==> src/rtl/uart_pkg.sv <==
// UART transmit drain: shared states and default constants.
// Imported by the drain FSM and its baud counter.
package uart_pkg;

    localparam int CLK_DIV_DEF    = 868;
    localparam int DATA_WIDTH_DEF = 8;
    localparam int FRAME_BITS     = DATA_WIDTH_DEF + 2;

    typedef enum logic [2:0] {
        IDLE,
        FETCH,
        START,
        DATA,
        STOP
    } state_t;

endpackage

==> src/rtl/uart_tx_drain_if.sv <==
// FIFO read port seen by the UART drain.
// The drain is the master: it owns the pop strobe.
interface uart_tx_drain_if #(
    parameter int DATA_WIDTH = 8
);

    logic                  fifo_empty;
    logic [DATA_WIDTH-1:0] fifo_data;
    logic                  fifo_read_en;

    modport master (
        input  fifo_empty,
        input  fifo_data,
        output fifo_read_en
    );

    modport slave (
        output fifo_empty,
        output fifo_data,
        input  fifo_read_en
    );

endinterface

==> src/rtl/baud_tick.sv <==
// Bit-period counter: counts 0..CLK_DIV-1 while enabled.
// Emits a one-cycle tick on the last count of each bit.
module baud_tick
    import uart_pkg::*;
#(
    parameter int CLK_DIV = CLK_DIV_DEF
) (
    input  logic clk,
    input  logic reset,
    input  logic en,
    input  logic clr,
    output logic tick
);

    localparam int CW = $clog2(CLK_DIV);
    localparam logic [CW-1:0] LAST = CW'(CLK_DIV - 1);

    logic [CW-1:0] cnt_q;
    logic [CW-1:0] cnt_d;

    // Next count: clear wins, otherwise wrap only at the bit boundary.
    always_comb begin
        cnt_d = cnt_q;
        if (clr) begin
            cnt_d = '0;
        end else if (en) begin
            cnt_d = (cnt_q == LAST) ? '0 : cnt_q + 1'b1;
        end
    end

    // Counter register.
    always_ff @(posedge clk) begin
        if (reset) begin
            cnt_q <= '0;
        end else begin
            cnt_q <= cnt_d;
        end
    end

    assign tick = en && !clr && (cnt_q == LAST);

endmodule

==> src/rtl/uart_tx_drain.sv <==
// Pops bytes from the FIFO and shifts each out as an 8N1 frame.
// tx comes from a flop; the pop strobe is a single IDLE cycle.
module uart_tx_drain
    import uart_pkg::*;
#(
    parameter int CLK_DIV    = CLK_DIV_DEF,
    parameter int DATA_WIDTH = DATA_WIDTH_DEF
) (
    input  logic            clk,
    input  logic            reset,
    input  logic            enable,
    uart_tx_drain_if.master fifo,
    output logic            tx,
    output logic            busy
);

    localparam int BW = $clog2(DATA_WIDTH) + 1;
    localparam logic [BW-1:0] LAST_BIT = BW'(DATA_WIDTH - 1);

    state_t                state_q;
    state_t                state_d;
    logic [BW-1:0]         bit_q;
    logic [BW-1:0]         bit_d;
    logic [DATA_WIDTH-1:0] shift_q;
    logic [DATA_WIDTH-1:0] shift_d;
    logic                  tx_q;
    logic                  tx_d;
    logic                  pop;
    logic                  run;
    logic                  tick;

    assign run = state_q inside {START, DATA, STOP};

    baud_tick #(
        .CLK_DIV (CLK_DIV)
    ) u_baud (
        .clk   (clk),
        .reset (reset),
        .en    (run),
        .clr   (!run),
        .tick  (tick)
    );

    // FIFO output is only valid the cycle after this strobe.
    assign pop = !reset && (state_q == IDLE) && enable && !fifo.fifo_empty;

    assign fifo.fifo_read_en = pop;
    assign busy              = (state_q != IDLE) || pop;
    assign tx                = tx_q;

    // Next state, bit count and shift register.
    always_comb begin
        state_d = state_q;
        bit_d   = bit_q;
        shift_d = shift_q;
        unique case (state_q)
            IDLE: begin
                if (pop) begin
                    state_d = FETCH;
                end
            end
            FETCH: begin
                shift_d = fifo.fifo_data;
                bit_d   = '0;
                state_d = START;
            end
            START: begin
                if (tick) begin
                    state_d = DATA;
                end
            end
            DATA: begin
                if (tick) begin
                    shift_d = shift_q >> 1;
                    if (bit_q == LAST_BIT) begin
                        bit_d   = '0;
                        state_d = STOP;
                    end else begin
                        bit_d = bit_q + 1'b1;
                    end
                end
            end
            STOP: begin
                if (tick) begin
                    state_d = IDLE;
                end
            end
            default: begin
                state_d = IDLE;
            end
        endcase
    end

    // Line level follows the state being entered, so tx lines up with it.
    always_comb begin
        case (state_d)
            START:   tx_d = 1'b0;
            DATA:    tx_d = shift_d[0];
            default: tx_d = 1'b1;
        endcase
    end

    // State registers; reset aborts any frame and idles the line high.
    always_ff @(posedge clk) begin
        if (reset) begin
            state_q <= IDLE;
            bit_q   <= '0;
            shift_q <= '0;
            tx_q    <= 1'b1;
        end else begin
            state_q <= state_d;
            bit_q   <= bit_d;
            shift_q <= shift_d;
            tx_q    <= tx_d;
        end
    end

endmodule

==> src/flat_wrapper.sv <==
// flat-port wrapper written by rule: the top's interface ports become plain ports
module uart_tx_drain_flat import uart_pkg::*;
#(
    parameter int CLK_DIV    = CLK_DIV_DEF,
    parameter int DATA_WIDTH = DATA_WIDTH_DEF
)
  (clk, reset, enable, tx, busy, fifo_fifo_empty, fifo_fifo_data, fifo_fifo_read_en);
  uart_tx_drain_if #(.DATA_WIDTH(DATA_WIDTH)) fifo_i ();
  input  logic clk;
  input  logic reset;
  input  logic enable;
  output logic tx;
  output logic busy;
  input wire logic [$bits(fifo_i.fifo_empty)-1:0] fifo_fifo_empty;
  input wire logic [$bits(fifo_i.fifo_data)-1:0] fifo_fifo_data;
  output wire logic [$bits(fifo_i.fifo_read_en)-1:0] fifo_fifo_read_en;
  assign fifo_i.fifo_empty = fifo_fifo_empty;
  assign fifo_i.fifo_data = fifo_fifo_data;
  assign fifo_fifo_read_en = fifo_i.fifo_read_en;
  uart_tx_drain #(.CLK_DIV(CLK_DIV), .DATA_WIDTH(DATA_WIDTH)) u_core (.clk(clk), .reset(reset), .enable(enable), .fifo(fifo_i), .tx(tx), .busy(busy));
endmodule
==> config.mk <==
export PLATFORM = asap7
export DESIGN_NAME = uart_tx_drain_flat
export DESIGN_NICKNAME = d
export VERILOG_FILES = /design/src/rtl/uart_pkg.sv /design/src/rtl/uart_tx_drain_if.sv /design/src/rtl/baud_tick.sv /design/src/rtl/uart_tx_drain.sv /design/src/flat_wrapper.sv
export SDC_FILE = /design/constraint.sdc
export NUM_CORES = 1
export LEC_CHECK = 0
export ABC_AREA = 0
export CAP_MARGIN = 40
export CORE_ASPECT_RATIO = 1.1
export CORE_MARGIN = 2.5
export CORE_UTILIZATION = 53
export CORNER = TC
export DETAILED_ROUTE_END_ITERATION = 8
export DONT_BUFFER_PORTS = 1
export GPL_ROUTABILITY_DRIVEN = 0
export PLACE_DENSITY_LB_ADDON = 0.08
export SLEW_MARGIN = 20
export SYNTH_ARGS = -nofsm -noshare
export SYNTH_HDL_FRONTEND = slang
export SYNTH_SLANG_ARGS = --single-unit
==> constraint.sdc <==
# times in ps, capacitances in fF
create_clock -name clk -period 337 [get_ports clk]
set_input_delay 101.1 -clock clk [delete_from_list [all_inputs] [get_ports clk]]
set_output_delay 101.1 -clock clk [all_outputs]
set_load 10 [all_outputs]
==> impl_metrics.toml, run 1 <==
[place]
dp_hpwl_um = 261
post_dp_cell_area_um2 = 20.5
portBuffers = 0

[hold_path]
hp-start = "reset"
hp-class = "in2reg"

[clock_tree]
clkTransAtPathRegs_ps = 44
ctsHtreeMaxLevel = 1
ctsHoldBuffers = 0
clock_path_buffers = 2
numClockSinks = 26
cts_root_buf = "BUFx2"
cts_made_buffers = 3
worstSkewPairLatency_ps = 52
cts_setup_buffers = 0
cts_tree = "built"
cts-resized-gates = 0

[power]
power_w = 0.000151
p_per_area_nw_per_um2 = 7260
p_leak_nw = 18.1
ir_worst_vdd_mv = 4.04

[setup_path]
end_kind = "primary output"
critPathKind = "reg2out"
r2r_start = "u_core.u_baud.cnt_q[7]"
startpoint = "u_core.state_q[0]"
worst-path-max-fanout = 6
critPathLaunchType = "register"
critPathMaxStageDelay_ps = 79
crit_chain = "NAND2x1, NOR2x1, BUFx3"
arrival_ps = 221
slowest_stage = "DFFHQNx1"
cp.required_ps = 236

[finish]
nNetsFinal = 167
drive_above_1_share_pct = 20.8
postLayoutCellArea_um2 = 20.8
fin_util_pct = 61.9
area_delta_synth_final_pct = 8.18
diodes = 0

[floorplanning]
std_cell_rows = 22
ios = 15
initial_utilization_pct = 57.2
die_h_um = 11.3
core-area_um2 = 33.7
die_width_um = 10.7
die_area_um2 = 122

[global_route]
grt_overflow = 0
grt_use_total_pct = 3.36
grt_first_pass_wirelength_um = 532
grt_pass1_vias = 1178
grt_start_max_net_pins = 15

[timing]
max-slew-margin-rel_pct = 69.4
slew_viol_final = 0
fmax_mhz = 3110
rsz0062_at_grt = "false"
holdWs_ps = 34.4
setup-violations-final = 0
hold_viol = 0
fin_setup_tns_ps = 0
skew_ps = 5.41
post-route-period-util_pct = 95.4
layout_min_cycle_time_ps = 322
worstMarginPinSlew_ps = 98.0

[detailed_routing]
drtIter0Drc = 6
vias = 1255
drcViolationCount = 0
wl_per_cell_um = 1.64
ant_nets = 0
routed_via_density = 6.34
dr.pass1.iters = 2
wl_um = 325

[yosys]
ys_types = 27
ys_ff_latch = 26
synth_top_area_cell = "DFFHQNx1"
syn_avg_cell_area_um2 = 0.128
synth_warnings = 1
yosys-top-cells-area = "DFFHQNx1 (39%), NAND2x1 (6.8%), NOR2x1 (6.4%), OAI21x1 (5.5%), OA21x2 (5.3%)"
syn_nets = 163
synth_top_area_share_pct = 39.4
postSynthCellCount = 151
synth-seq-area-share_pct = 39.4
netlist_area_um2 = 19.3

[run]
drv_cap = 0

[status]
outcome = "finished clean"
[routing by layer]
layer	GRT usage, %	vias to the layer above	routed length [µm]	share of wire, %
M1	-	519	-	-
M2	7.28	668	134	41
M3	6.52	56	153	47
M4	1.01	12	20	6.2
M5	1.49	0	16	4.9
M6	0	0	0	0
M7	0	-	0	0
[state kept, by name, indices dropped and copies added (netlist names)]
signal               count
u_core.u_baud.cnt_q     10
u_core.tx                1
u_core.shift_q           8
u_core.bit_q             4
u_core.state_q           3
[path summary, 6_finish.rpt]
path | endpoint | slack, ps | depth (start not counted)
max | fifo_fifo_read_en | 15 | 3
min | u_core.state_q[0] | 34 | 1
min reg2reg | u_core.bit_q[3] | 52 | 1
max reg2reg | u_core.shift_q[1] | 58 | 5
[power by group]
group	total [W]	internal [W]	switching, W
Combinational	0.0000141	0.00000472	0.00000941
Sequential	0.0000946	0.0000929	0.00000175
Clock	0.0000426	0.0000147	0.0000279
[worst max-delay path, delay by kind of cell, from the launching register on]
kind / cells / cell delay [ps]
flip-flops: 1 / 79
buffers and inverters: 1 / 32
AND/OR/NAND/NOR: 2 / 58
[synthesized netlist by cell type]
cell / count
OA211x2: 1
NAND3x1: 1
NOR3x1: 1
AND3x1: 9
OAI21x1: 9
XNOR2x2: 2
AOI21x1: 2
XOR2x2: 1
AND5x1: 3
AND2x2: 4
INVx1: 17
BUFx3: 3
NOR2x1: 14
AND2x4: 1
XNOR2x1: 1
AO21x1: 4
AOI211x1: 1
OR3x1: 3
OAI22x1: 2
OR4x1: 9
OR2x2: 4
OR5x1: 2
AND4x1: 3
BUFx2: 3
NAND2x1: 15
OA21x2: 10
DFFHQNx1: 26
[cell usage in the layout, fill, tap and decap left out, drive strengths merged, types with 2 or more instances in the layout]
cell type,instances
NAND2,15
OAI22,2
BUF,9
OAI21,9
AND4,3
INV,17
AND2,5
OR3,3
OR5,2
OR4,9
AO21,4
DFFHQN,26
AOI21,2
AND3,9
NOR2,14
AND5,3
XNOR2,3
OA21,10
OR2,4
[stage by stage]
stage,worst slack [ps],std cells
after floorplan,11.3,151
after global placement,35.2,194
after detailed placement,33.4,194
after CTS,16.2,198
after global routing,6.09,198
final,15.3,198
[logic make-up after synthesis]
logic type / count (synthesis) / share of synthesized area [%]
AO/OA/AOI/OAI: 29 / 16.8
XOR/XNOR: 4 / 3.41
buffers and inverters: 23 / 6.36
flip-flops: 26 / 39.4
AND/OR/NAND/NOR: 69 / 34.1
[layout make-up]
type / instances / area, µm²
Timing Repair Buffer: 5 / 0.437
Clock buffer: 4 / 0.335
Sequential cell: 26 / 7.58
Inverter: 17 / 0.744
Multi-Input combinational cell: 102 / 10.5
Tap cell: 44 / 1.28
Fill cell: 185 / 12.8
Note: power is estimated with default switching activity, not from simulation.
==> inputs of run 2 (changes only) <==
Settings changed: CORE_ASPECT_RATIO 1.1 to not set.
==> impl_metrics.toml, run 2 (synthesized netlist as in run 1, its figures left out) <==
[clock_tree]
clkTransAtPathRegs_ps = 41
cts-resized-gates = 0
ctsHoldBuffers = 0
ctsHtreeMaxLevel = 1
cts_setup_buffers = 0
worstSkewPairLatency_ps = 50
cts_root_buf = "BUFx2"
numClockSinks = 26
clock_path_buffers = 2
cts_made_buffers = 3
cts_tree = "built"

[setup_path]
cp.required_ps = 236
crit_chain = "NAND2x1, NOR2x1, BUFx3"
critPathLaunchType = "register"
startpoint = "u_core.state_q[0]"
slowest_stage = "DFFHQNx1"
end_kind = "primary output"
r2r_start = "u_core.u_baud.cnt_q[7]"
crit_buf_inv = 1
worst-path-max-fanout = 6
critPathKind = "reg2out"
critPathTopFamily = "flip-flops"
arrival_ps = 218
critPathMaxStageDelay_ps = 78

[finish]
nNetsFinal = 166
instances_no_fill = 194
largest_reg_flops = 10
area_delta_synth_final_pct = 6.81
drive_above_1_share_pct = 19.7
fill_cells = 192
final_common_cell = "DFFHQNx1"
fin_util_pct = 61.1
layout_common_cells = "DFFHQNx1 (26), INVx1 (17), NAND2x1 (15)"
reg_top3 = "u_core.u_baud.cnt_q: 10 flops, u_core.shift_q: 8 flops, u_core.bit_q: 4 flops"
top_register = "u_core.u_baud.cnt_q"
diodes = 0

[hold_path]
hp-class = "in2reg"
hp-start = "reset"

[timing]
skew_ps = 4.37
worstMarginPinSlew_ps = 98.4
setup_slack_ps = 17.7
setup-violations-final = 0
layout_min_cycle_time_ps = 319
slew_viol_final = 0
max-slew-margin-rel_pct = 69.2
fin_setup_tns_ps = 0
fmax_mhz = 3130
hold_viol = 0
post-route-period-util_pct = 94.7
rsz0062_at_grt = "false"
holdWs_ps = 37.2

[detailed_routing]
drtIter0Drc = 25
dr.pass1.iters = 2
ant_nets = 0
routed_via_density = 6.43
wl_um = 318
drcViolationCount = 0
vias = 1248
wl_per_cell_um = 1.64

[global_route]
grt_first_pass_wirelength_um = 536
grt_overflow = 0
grt_pass1_vias = 1223
grt_start_max_net_pins = 14
grt_use_total_pct = 3.28

[floorplanning]
die_width_um = 11.0
core-area_um2 = 33.7
std_cell_rows = 21
die_h_um = 11.0
ios = 15
initial_utilization_pct = 57.2
die_area_um2 = 122

[power]
p_leak_nw = 17.8
ir_worst_vdd_mv = 2.17
p_per_area_nw_per_um2 = 6980

[place]
place_worst_setup_slack_ps = 34.3
dp.cells = 191
dp_hpwl_um = 253
portBuffers = 0

[run]
drv_cap = 0

[status]
outcome = "finished clean"
## run 2: cell types whose count changed in the layout (fill, tap and decap cells not counted)
cell    previous run  this run
BUFx3              5         4
BUFx4f             1         0
## run 2: where the power goes
part | total [W] | internal, W | switching (W)
Clock | 0.0000352 | 0.00000937 | 0.0000258
Sequential | 0.0000946 | 0.0000929 | 0.00000175
Combinational | 0.0000137 | 0.00000451 | 0.00000921
## run 2: worst register-to-register path, stage by stage, from the launching register on
cell      delay [ps]
DFFHQNx1          78
INVx1             15
OR4x1             53
OR5x1             80
NOR2x1            18
OA21x2            24
## run 2: worst paths after layout
path / to / slack, ps / cells after the start
setup reg to reg: u_core.shift_q[1] / 60 / 5
hold reg to reg: u_core.bit_q[3] / 52 / 1
hold / removal: u_core.state_q[0] / 37 / 1
setup / recovery: fifo_fifo_read_en / 18 / 3
## run 2: final cells by class
type	instances	area (µm²)	share of cell area, %
flip-flops and latches	26	7.58	36.9
multi-input cells	102	10.5	50.8
repair buffers	4	0.350	1.70
inverters	17	0.744	3.61
clock buffers	3	0.219	1.06
well taps	42	1.22	5.95
## run 2: through the flow
| step | cell area [µm²] | total power, W |
|---|---|---|
| 3_5_place_dp | 20.4 | 0.000113 |
| 5_1_grt | 20.6 | 0.000147 |
| 6_report | 20.6 | 0.000144 |
| 2_1_floorplan | 19.3 | 0.000112 |
| 3_3_place_gp | 20.4 | 0.000113 |
| 4_1_cts | 20.6 | 0.000144 |
## run 2: layer usage
metal	wire length (µm)	up-vias	track usage, %
M7	0	-	0
M6	0	0	0
M5	18	0	1.60
M4	21	14	1.14
M3	145	60	5.94
M2	132	657	7.38
M1	-	517	-
==> inputs of run 3 (changes only) <==
Settings changed: CORE_ASPECT_RATIO set to 0.75, CTS_CLUSTER_DIAMETER set to 50.
==> impl_metrics.toml, run 3 (synthesized netlist as in run 1, its figures left out) <==
[status]
outcome = "finished clean"

[finish]
final_common_cell = "DFFHQNx1"
layout_common_cells = "DFFHQNx1 (26), INVx1 (17), NAND2x1 (15)"
largest_reg_flops = 10
top_register = "u_core.u_baud.cnt_q"
diodes = 0
drive_above_1_share_pct = 20.3
reg_top3 = "u_core.u_baud.cnt_q: 10 flops, u_core.shift_q: 8 flops, u_core.bit_q: 4 flops"
area_delta_synth_final_pct = 6.28
postLayoutCellArea_um2 = 20.5
fill_cells = 193
instances_no_fill = 189
nNetsFinal = 166

[clock_tree]
cts-resized-gates = 0
cts_tree = "built"
clock_path_buffers = 2
cts_root_buf = "BUFx2"
worstSkewPairLatency_ps = 52
cts_made_buffers = 3
ctsHoldBuffers = 0
clkTransAtPathRegs_ps = 46
ctsHtreeMaxLevel = 1
cts_setup_buffers = 0
numClockSinks = 26

[floorplanning]
die_h_um = 10.2
die_width_um = 12.0
initial_utilization_pct = 57.3
std_cell_rows = 18
core-area_um2 = 33.6
ios = 15
die_area_um2 = 122

[power]
p_int_w = 0.000108
comb_power_share_pct = 9.4
p_per_area_nw_per_um2 = 7190
switchingPower_w = 0.0000392
p_leak_nw = 17.9
p_seq_share_pct = 64.3
clkPwrFrac_pct = 26.3
power_w = 0.000147
switching_share_pct = 26.6
ir_worst_vdd_mv = 1.90

[timing]
setup-violations-final = 0
max-slew-margin-rel_pct = 69.5
fmax_mhz = 3100
layout_min_cycle_time_ps = 322
slew_viol_final = 0
skew_ps = 5.68
setup_slack_ps = 14.6
rsz0062_at_grt = "false"
post-route-period-util_pct = 95.7
fin_setup_tns_ps = 0
hold_viol = 0
worstMarginPinSlew_ps = 97.6

[detailed_routing]
wl_per_cell_um = 1.74
drcViolationCount = 0
drtIter0Drc = 38
dr.pass1.iters = 4
ant_nets = 0
wl_um = 329
routed_via_density = 6.74
vias = 1273

[place]
dp_hpwl_um = 265
post_dp_cell_area_um2 = 20.2
dp.cells = 185
place_worst_setup_slack_ps = 30.2
portBuffers = 0

[setup_path]
critPathLaunchType = "register"
cp.required_ps = 236
worst-path-max-fanout = 6
critPathKind = "reg2out"
arrival_ps = 221
end_kind = "primary output"

[global_route]
grt_start_max_net_pins = 16
grt_use_total_pct = 3.30
grt_overflow = 0
grt_pass1_vias = 1151
grt_first_pass_wirelength_um = 519

[run]
drv_cap = 0

[hold_path]
hp-class = "in2reg"
==> run 3: path summary, 6_finish.rpt <==
| kind | startpoint | end | slack (ps) | cells past startpoint |
|---|---|---|---|---|
| worst min-delay path | reset | u_core.state_q[0] | 33 | 1 |
| worst max register to register | u_core.u_baud.cnt_q[0] | u_core.tx | 56 | 6 |
| worst max-delay path | u_core.state_q[0] | fifo_fifo_read_en | 15 | 3 |
| worst min register to register | u_core.bit_q[3] | u_core.bit_q[3] | 51 | 1 |
==> run 3: routing by layer <==
layer / track usage, % / routed length (µm)
M2: 7.80 / 139
M3: 5.59 / 138
M4: 1.64 / 35
M5: 1.21 / 16
M6: 0 / 0
M7: 0 / 0
==> run 3: layout make-up <==
class	instances	area, µm²	area share [%]
multi-input cells	102	10.5	51.1
flip-flops and latches	26	7.58	37.0
well taps	36	1.05	5.13
inverters	17	0.744	3.63
repair buffers	4	0.350	1.71
clock buffers	3	0.219	1.07
clock inverters	1	0.0729	0.356
==> run 3: critical path, stage by stage, from the launching register on <==
cell,delay (ps)
DFFHQNx1,79
NAND2x1,38
NOR2x1,19
BUFx3,31
==> run 3: power groups by stage <==
stage / clock (W) / sequential [W] / combinational [W]
4_1_cts: 0.0000392 / 0.0000946 / 0.0000139
6_report: 0.0000387 / 0.0000947 / 0.0000138
3_5_place_dp: 0 / 0.0000989 / 0.0000139
5_1_grt: 0.0000418 / 0.0000948 / 0.0000145
3_3_place_gp: 0 / 0.0000988 / 0.0000138
2_1_floorplan: 0 / 0.0000987 / 0.0000136
==> run 3: metrics by stage <==
step / hold slack [ps] / utilization, %
after global routing: 29.9 / 60.9
after floorplan: 52.3 / -
after CTS: 33.2 / 60.9
after global placement: 53.0 / 60.1
after detailed placement: 53.7 / 60.1
final: 33.2 / 60.9
